===== src/rtl/wb_arb_pkg.sv =====
// Shared types and constants for the register-file write-port arbiter.
// The entry struct carries one buffered mul/div result: destination and data.
package wb_arb_pkg;

  localparam int unsigned DEFAULT_DATA_W = 32;
  localparam int unsigned DEFAULT_ADDR_W = 5;
  localparam int unsigned REG_ZERO       = 0;

  typedef struct packed {
    logic [DEFAULT_ADDR_W-1:0] addr;
    logic [DEFAULT_DATA_W-1:0] data;
  } wb_entry_t;

endpackage


===== src/rtl/wb_result_fifo.sv =====
// Small synchronous FIFO holding mul/div results awaiting a free write slot.
// Exposes every slot plus its valid bit so the owner can build a busy mask.
module wb_result_fifo
  import wb_arb_pkg::*;
#(
  parameter int unsigned DEPTH   = 2,
  parameter type         entry_t = wb_entry_t
) (
  input  logic             clk,
  input  logic             rst,
  input  logic             push,
  input  entry_t           push_entry,
  input  logic             pop,
  output logic             full,
  output logic             empty,
  output entry_t           head,
  output entry_t           entries [DEPTH],
  output logic [DEPTH-1:0] entry_valid
);

  localparam int unsigned PW = $clog2(DEPTH);

  entry_t        mem [DEPTH];
  logic [PW-1:0] wr_ptr;
  logic [PW-1:0] rd_ptr;
  logic [PW:0]   count;

  assign full    = (count == (PW+1)'(DEPTH));
  assign empty   = (count == '0);
  assign head    = mem[rd_ptr];
  assign entries = mem;

  // A slot is live when its distance from the read pointer is below occupancy.
  always_comb begin
    entry_valid = '0;
    for (int i = 0; i < DEPTH; i++) begin
      logic [PW-1:0] off;
      off = PW'(i) - rd_ptr;
      entry_valid[i] = ({1'b0, off} < count);
    end
  end

  always_ff @(posedge clk) begin
    if (rst) begin
      wr_ptr <= '0;
      rd_ptr <= '0;
      count  <= '0;
    end else begin
      if (push) begin
        mem[wr_ptr] <= push_entry;
        wr_ptr      <= wr_ptr + 1'b1;
      end
      if (pop) begin
        rd_ptr <= rd_ptr + 1'b1;
      end
      if (push && !pop) begin
        count <= count + 1'b1;
      end else if (pop && !push) begin
        count <= count - 1'b1;
      end
    end
  end

endmodule


===== src/rtl/wb_port_arbiter.sv =====
// Arbitrates the single register-file write port between pipeline writeback
// (always wins) and buffered mul/div results drained into idle slots.
module wb_port_arbiter
  import wb_arb_pkg::*;
#(
  parameter int unsigned DATA_W       = DEFAULT_DATA_W,
  parameter int unsigned ADDR_W       = DEFAULT_ADDR_W,
  parameter int unsigned DEPTH        = 2,
  parameter int unsigned STARVE_LIMIT = 4
) (
  input  logic                 clk,
  input  logic                 rst,
  input  logic                 wb_valid,
  input  logic [ADDR_W-1:0]    wb_addr,
  input  logic [DATA_W-1:0]    wb_data,
  input  logic                 md_valid,
  input  logic [ADDR_W-1:0]    md_addr,
  input  logic [DATA_W-1:0]    md_data,
  output logic                 md_ready,
  output logic                 rf_we,
  output logic [ADDR_W-1:0]    rf_waddr,
  output logic [DATA_W-1:0]    rf_wdata,
  output logic                 pipe_stall,
  output logic [2**ADDR_W-1:0] busy_mask
);

  localparam int unsigned AGE_W = $clog2(STARVE_LIMIT + 1);

  typedef struct packed {
    logic [ADDR_W-1:0] addr;
    logic [DATA_W-1:0] data;
  } entry_t;

  logic             full;
  logic             empty;
  entry_t           head;
  entry_t           entries [DEPTH];
  logic [DEPTH-1:0] entry_valid;
  logic             wb_take;
  logic             push;
  logic             pop;
  logic [AGE_W-1:0] age;

  // md handshake: a result transfers on any cycle with md_valid && md_ready;
  // md_ready depends only on start-of-cycle occupancy, never on md_valid.
  // Transfers to r0 complete but are dropped instead of enqueued.
  assign md_ready = !rst && !full;
  assign push     = md_valid && md_ready && (md_addr != ADDR_W'(REG_ZERO));

  // A pipeline write to r0 is a no-op, so it leaves the port free for the FIFO.
  assign wb_take = wb_valid && (wb_addr != ADDR_W'(REG_ZERO));
  assign pop     = !rst && !wb_take && !empty;

  assign rf_we    = !rst && (wb_take || !empty);
  assign rf_waddr = wb_take ? wb_addr : head.addr;
  assign rf_wdata = wb_take ? wb_data : head.data;

  assign pipe_stall = !rst && ((age >= AGE_W'(STARVE_LIMIT)) || (full && md_valid));

  always_comb begin
    busy_mask = '0;
    if (!rst) begin
      for (int i = 0; i < DEPTH; i++) begin
        if (entry_valid[i]) begin
          busy_mask[entries[i].addr] = 1'b1;
        end
      end
    end
  end

  // Age tracks how long the current head has been denied the port.
  always_ff @(posedge clk) begin
    if (rst || empty || pop) begin
      age <= '0;
    end else if (age < AGE_W'(STARVE_LIMIT)) begin
      age <= age + 1'b1;
    end
  end

  wb_result_fifo #(
    .DEPTH   (DEPTH),
    .entry_t (entry_t)
  ) u_fifo (
    .clk         (clk),
    .rst         (rst),
    .push        (push),
    .push_entry  ('{addr: md_addr, data: md_data}),
    .pop         (pop),
    .full        (full),
    .empty       (empty),
    .head        (head),
    .entries     (entries),
    .entry_valid (entry_valid)
  );

endmodule


===== config.mk =====
export PLATFORM = ihp-sg13g2
export DESIGN_NAME = wb_port_arbiter
export DESIGN_NICKNAME = d
export VERILOG_FILES = /design/src/rtl/wb_arb_pkg.sv /design/src/rtl/wb_result_fifo.sv /design/src/rtl/wb_port_arbiter.sv
export SDC_FILE = /design/constraint.sdc
export NUM_CORES = 1
export LEC_CHECK = 0
export ABC_AREA = 1
export BUFFER_PORTS_ARGS = -buffer_cell sg13g2_buf_2
export CORE_MARGIN = 24
export CORE_UTILIZATION = 45
export DETAILED_ROUTE_END_ITERATION = 16
export PLACE_DENSITY = 0.82
export SYNTH_ARGS = -nofsm -noshare
export SYNTH_HDL_FRONTEND = slang
export SYNTH_HIERARCHICAL = 1
export SYNTH_SLANG_ARGS = --single-unit
export TNS_END_PERCENT = 10

===== constraint.sdc =====
create_clock -name clk -period 2 [get_ports clk]
set_clock_uncertainty 0.1 [all_clocks]
set_input_delay 0.6 -clock clk [delete_from_list [all_inputs] [get_ports clk]]
set_output_delay 0.6 -clock clk [all_outputs]
set_load 0.01 [all_outputs]

==> out/results.txt, run 1 <==
pwr dens = 452.8 nW/um^2
failing checks = fanout limit, setup timing
Slew headroom = 0.8794
max-cap violation count = 0
Worst path slowest cell = buf_4
Slew Viols, Final = 0
CP arrival = 1.34 ns
number of routed nets with antenna violations = 0
FF-to-FF End = u_fifo/entries[3]
final period utilization = 1.018
WP data required = 1.30 ns
Netlist Area Pre-Place = 9141 sq um
Ant. Diodes = 0
HP Class = flop to flop
Initial Util = 0.4600
setup violators final = 21
Post-Syn Area per Cell = 14.26 sq um
die height = 190.5 um
CP delay by family, top = buffers and inverters
WL/cell = 22.76 um
Gate Count Post-Synth = 641
Leak Pwr = 536.4 nW
Pre-antenna DRT Iters = 4
crit path launch type = primary input
share of layout cells above drive strength 1 = 0.2826
Die X = 190.5 um
# placed instances = 913
Seq/Total Area, Yosys = 0.4341
main flop type after synthesis = dfrbpq_1
post-synth cell types = 24
total length of routed wires = 21830 um
DRC = 0
area of the multi-input gates = 4375 sq um
# rows = 37
dominant cells by area after synthesis = dfrbpq_1 43%, nand2_1 16%, mux2_1 7.3%, o21ai_1 7.3%, nand3_1 4.1%
CP bufs+invs = 5
num tapcells = 0
max-fanout violation count = 1
RePlAce Congestion = 0.5946
most frequent cell after synthesis = nand2_1
clock slew at reported path FFs = 0.03 ns
top-area cell type share of the netlist area = 0.4341
fin worst setup slack = -0.03534 ns
gr usage total = 0.07953
vias in the first global route = 5059
initial antenna violation count = 0
Slew @ Worst Pin = 0.3023 ns
Max clock buf depth = 2
Hold Crit Start = u_fifo/entries[7]
status = finished with violations
maximum vdd drop = 24.64 mV
FMAX = 0.4913 GHz
largest net degree at the start of global routing = 17
RR Startpoint = u_fifo/count[1]
crit-path max cell delay = 0.13 ns
Via-to-Cell Ratio = 5.143
DR iter-0 viols = 245
# fillers = 1040
final std cells w/o fill = 959
Inserted Clock Buffers = 17
first-pass GRT wire length = 33020 um
RSZ-0062 raised after global routing = yes
Top Ports = 150
cts hold-fix bufs = 0
Tmin final = 2.035 ns
commonest cells in the netlist = 196 x nand2_1, 81 x dfrbpq_1, 74 x o21ai_1
DP HPWL = 17350 um
global route total overflow = 0
FF/Latch Area = 3974 sq um
clk sink count = 81
detailed-route via count = 4932
flops & latches, synth = 81
Syn. warnings = 4
core area = 19870 sq um
Critical Path Sink Type = output port
CTS tree = built
post-synth top area cell = dfrbpq_1
Worst-Skew Late Latency = 0.30 ns
register-to-register setup slack = 0.47 ns
hold endpoint = u_fifo/entries[7]
Crit Path Category = primary input to output port
WHS Path Cells = 2
clock root buffer = buf_8
setup TNS = -0.1804 ns
H-tree depth = 4
Worst R2R Path Depth = 11
Final nets = 1024
I/O Buffers = 149
die area = 36300 sq um
Area growth, synth to finish = 39.48%
final count of hold timing violations = 0
Crit Path Max Fanout = 4
crit-path cells = buf_16, nor2_2, nand3_1, buf_4, buf_8, buf_8, nand3_1, nand2_1, buf_2
## tightest hold or removal path: stages, from the launching register on
cell	delay, ns
dfrbpq_1	0.17
nand2_1	0.04
o21ai_1	0.04
## metal layers
metal | track usage | wire [um] | vias to the layer above
Metal1 | - | - | 2680
Metal4 | 0 | 323 | 0
Metal5 | 0 | 0 | -
Metal3 | 0.1296 | 9797 | 76
Metal2 | 0.1956 | 11710 | 2176
## placed cells by master, fill, tap and decap left out, drive strengths merged
cell      n
inv      71
buf     263
o21ai    74
xor2      3
mux2     37
tiehi    81
nand2b    1
nand3    41
nor2b     2
a21o      1
a21oi    38
nor2     13
nor3     25
nand2   227
dfrbpq   81
xnor2     1
## worst max path at each step
stage                              end  slack, ns  cells after the start        from
after CTS                  rf_wdata[2]      -0.05                      9  wb_addr[2]
after global routing       rf_wdata[2]      -0.09                      9  wb_addr[2]
after floorplan           rf_wdata[10]       0.20                      8  wb_addr[3]
final                      rf_wdata[2]      -0.04                      9  wb_addr[2]
after detailed placement   rf_wdata[2]      -0.10                      9  wb_addr[3]
after global placement     rf_wdata[0]      -0.07                      9  wb_addr[3]
## flip-flops by register name, indices dropped and copies added, names as in the netlist
name and cells:
u_fifo/entries 74, u_fifo/count 2, age 3, u_fifo/rd_ptr 1
u_fifo/wr_ptr 1
## where the power goes
group	internal, W	switching (W)	total (W)
sequential	0.00276	0.000190	0.00295
clock	0.00122	0.000543	0.00176
combinational	0.000513	0.000550	0.00106
## final cells by class
cell class              count  area share
clock buffers              17     0.05877
clock inverters            15    0.006404
inverters                  56     0.02476
multi-input cells         463      0.3431
flip-flops and latches     81      0.3117
tie cells                  81     0.04611
repair buffers            246      0.2092
## logic make-up (layout without fill, tap and decap cells)
kind of cell,count (synthesis),after routing,share of synthesized area
other cells,2,81,0.001588
flops,81,81,0.4341
mux,37,37,0.07344
xor+xnor,4,4,0.006352
simple gates,309,309,0.2791
buf+inv,95,334,0.09289
compound gates,113,113,0.1125
## per-stage QoR
stage | hold slack, ns | worst slack, ns | power, W | area [sq um] | utilization
final | 0.1860 | -0.03534 | 0.005773 | 12750 | 0.6416
after global routing | 0.1973 | -0.09091 | 0.006014 | 12750 | 0.6416
after CTS | 0.1898 | -0.04542 | 0.005756 | 12530 | 0.6308
after detailed placement | 0.1810 | -0.1010 | 0.003929 | 11410 | 0.5742
after global placement | 0.1767 | -0.06594 | 0.003885 | 11400 | 0.5739
after floorplan | 0.1673 | 0.1984 | 0.003567 | 9714 | -
## what timing repair did
| action | CTS | global route |
|---|---|---|
| pin swaps | 36 | 8 |
| setup buffers | 7 | 7 |
| endpoints found under the setup margin | 69 | 70 |
| resized for setup | 16 | 22 |
(Power assumes the default switching activity.)
==> inputs of run 2 (changes only) <==
==> constraint.sdc (replaced) <==
create_clock -name clk -period 2 [get_ports clk]
set_clock_uncertainty 0.1 [all_clocks]
set_input_delay 0.5 -clock clk [delete_from_list [all_inputs] [get_ports clk]]
set_output_delay 0.5 -clock clk [all_outputs]
set_load 0.01 [all_outputs]
==> run 2 against run 1 <==
The flow finishes with violations (fanout limit); fmax is 8.0% higher; sequential share of layout area rose by 1.3 points; clock power barely moved; critical path depth decreased by 3; via count shrank 2.4%; die area is the same; cell area shrank 3.9%; core utilization shrank 2.5 points; largest cell class unchanged; global-route usage decreased by 0.21 points.
==> out/results.txt, run 2 (same netlist as run 1, synthesis figures left out) <==
Slew @ Worst Pin = 0.3291 ns (+0.02680 ns)
Initial Util = 0.4600 (unchanged)
Hold Crit Start = u_fifo/entries[13]
CTS tree = built
hold endpoint = u_fifo/entries[13]
setup violators final = 0 (-100%)
maximum vdd drop = 24.28 mV (-1.5%)
status = finished with violations
total length of routed wires = 20960 um (-4.0%)
Crit Path Max Fanout = 8 (+4)
clock root buffer = buf_8
initial antenna violation count = 0 (unchanged)
Via-to-Cell Ratio = 5.167 (+0.48%)
FMAX = 0.5306 GHz (+8.0%)
WHS Path Cells = 2 (unchanged)
first-pass GRT wire length = 31960 um (-3.2%)
RePlAce Congestion = 0.5970 (+0.40%)
Worst path slowest cell = dfrbpq_2
gr usage total = 0.07745 (-0.002076)
cts hold-fix bufs = 0 (unchanged)
Max clock buf depth = 2 (unchanged)
Tmin final = 1.885 ns (-0.1505 ns)
Final nets = 997 (-2.6%)
detailed-route via count = 4816 (-2.4%)
die height = 190.5 um (unchanged)
crit-path max cell delay = 0.23 ns (+0.10 ns)
RSZ-0062 raised after global routing = no
WP data required = 1.40 ns (+0.10 ns)
Tot Pwr = 0.005693 W (-1.4%)
share of layout cells above drive strength 1 = 0.2650 (-0.01756)
Area growth, synth to finish = 33.98%
Largest register FFs = 74 (unchanged)
Critical Path Sink Type = output port
core area = 19870 sq um (unchanged)
num tapcells = 0 (unchanged)
Hold WS = 0.1865 ns (+0.0004910 ns)
Crit Path Category = flop to output port
Slew headroom = 0.8688 (-0.01069)
DR iter-0 viols = 264 (+7.8%)
clock slew at reported path FFs = 0.03 ns (about the same)
register-to-register setup slack = 0.40 ns (-0.07 ns)
global route total overflow = 0 (unchanged)
crit path launch type = flop
# rows = 37 (unchanged)
max-cap violation count = 0 (unchanged)
Slew Viols, Final = 0 (unchanged)
pwr dens = 464.9 nW/um^2 (+2.7%)
commonest non-fill, non-tap cells in the layout = 196 x nand2_1, 156 x buf_2, 81 x tiehi
final period utilization = 0.9424 (-0.07526)
Top Ports = 150 (unchanged)
RR Startpoint = u_fifo/count[1]
FF-to-FF End = u_fifo/entries[67]
Worst R2R Path Depth = 11 (unchanged)
Metal4 routed WL = 686 um (+110%)
crit-path cells = buf_2, buf_1, mux2_1, nand2_2, nand2_1, buf_2
CP arrival = 1.28 ns (-0.06 ns)
Crit path top cell by count = buf_2
# placed instances = 891 (-2.4%)
Worst-Skew Late Latency = 0.30 ns (about the same)
max-fanout violation count = 1 (unchanged)
Leak Pwr = 553.2 nW (+3.1%)
Metal2 wire length = 10590 um (-9.5%)
commonest non-fill, non-tap cell in the layout = nand2_1
Die X = 190.5 um (unchanged)
vias in the first global route = 4913 (-2.9%)
Pre-antenna DRT Iters = 4 (unchanged)
largest net degree at the start of global routing = 17 (unchanged)
Ant. Diodes = 0 (unchanged)
H-tree depth = 4 (unchanged)
DP HPWL = 16980 um (-2.1%)
I/O Buffers = 149 (unchanged)
failing checks = fanout limit
DRC = 0 (unchanged)
number of routed nets with antenna violations = 0 (unchanged)
DR WL Metal3 = 9676 um (-1.2%)
Inserted Clock Buffers = 17 (unchanged)
die area = 36300 sq um (unchanged)
HP Class = flop to flop
final count of hold timing violations = 0 (unchanged)
setup TNS = 0 ns (+0.1804 ns)
clk sink count = 81 (unchanged)
final std cells w/o fill = 932 (-2.8%)
WL/cell = 22.49 um (-1.2%)
run 2: cell types whose count changed in the layout (fill, tap and decap cells not counted), sizes merged:
| cell | delta |
|---|---|
| buf | -27 |
run 2: per-layer routing:
metal,vias to the layer above,global-route usage,part of all wire
Metal2,2076,0.1866,0.51
Metal1,2642,-,-
Metal3,98,0.1285,0.46
Metal4,0,0.0009849,0.033
Metal5,-,0,0
run 2: power breakdown:
group | switching, W | total, W | internal, W
Sequential | 0.000178 | 0.00293 | 0.00276
Clock | 0.000536 | 0.00175 | 0.00122
Combinational | 0.000530 | 0.00100 | 0.000475
Total | 0.00124 | 0.00569 | 0.00445
run 2: area by class of cell:
| class | instances | area, sq um |
|---|---|---|
| fill | 1088 | 7624 |
| timing repair buffer | 219 | 2226 |
| sequential | 81 | 3972 |
| inverter | 56 | 310.3 |
| clock inverter | 15 | 81.65 |
| multi-input combinational | 463 | 4320 |
| tie | 81 | 587.9 |
| clock buffer | 17 | 749.3 |
run 2: metrics by stage:
stage,instance area (sq um),setup WS [ns],util
2_1_floorplan,9714,0.3845,-
3_3_place_gp,11200,0.1022,0.5636
3_5_place_dp,11200,0.08665,0.5636
4_1_cts,12030,-0.0004621,0.6056
5_1_grt,12250,0.006894,0.6163
6_report,12250,0.1152,0.6163
run 2: worst max path at each step:
stage                                  start                 end  slack (ns)
after floorplan                          rst  u_fifo/entries[70]        0.38
after global placement            wb_addr[3]        rf_wdata[12]        0.10
after detailed placement          wb_addr[3]        rf_wdata[27]        0.09
after CTS                    u_fifo/count[0]       busy_mask[24]     -0.0005
after global routing      u_fifo/entries[35]       busy_mask[31]       0.007
final                          u_fifo/rd_ptr        rf_wdata[15]        0.12
run 2: timing repair:
item	4_1_cts	5_1_grt
endpoints found under the setup margin	23	50
pin swaps	3	8
gates resized for setup	2	6
setup buffers	0	9
run 2: critical path: cells and delay by family, from the launching register on:
kind	cells	cell delay (ns)
buffers and inverters	3	0.46
flip-flops	1	0.23
multiplexers	1	0.21
AND/OR/NAND/NOR	2	0.08
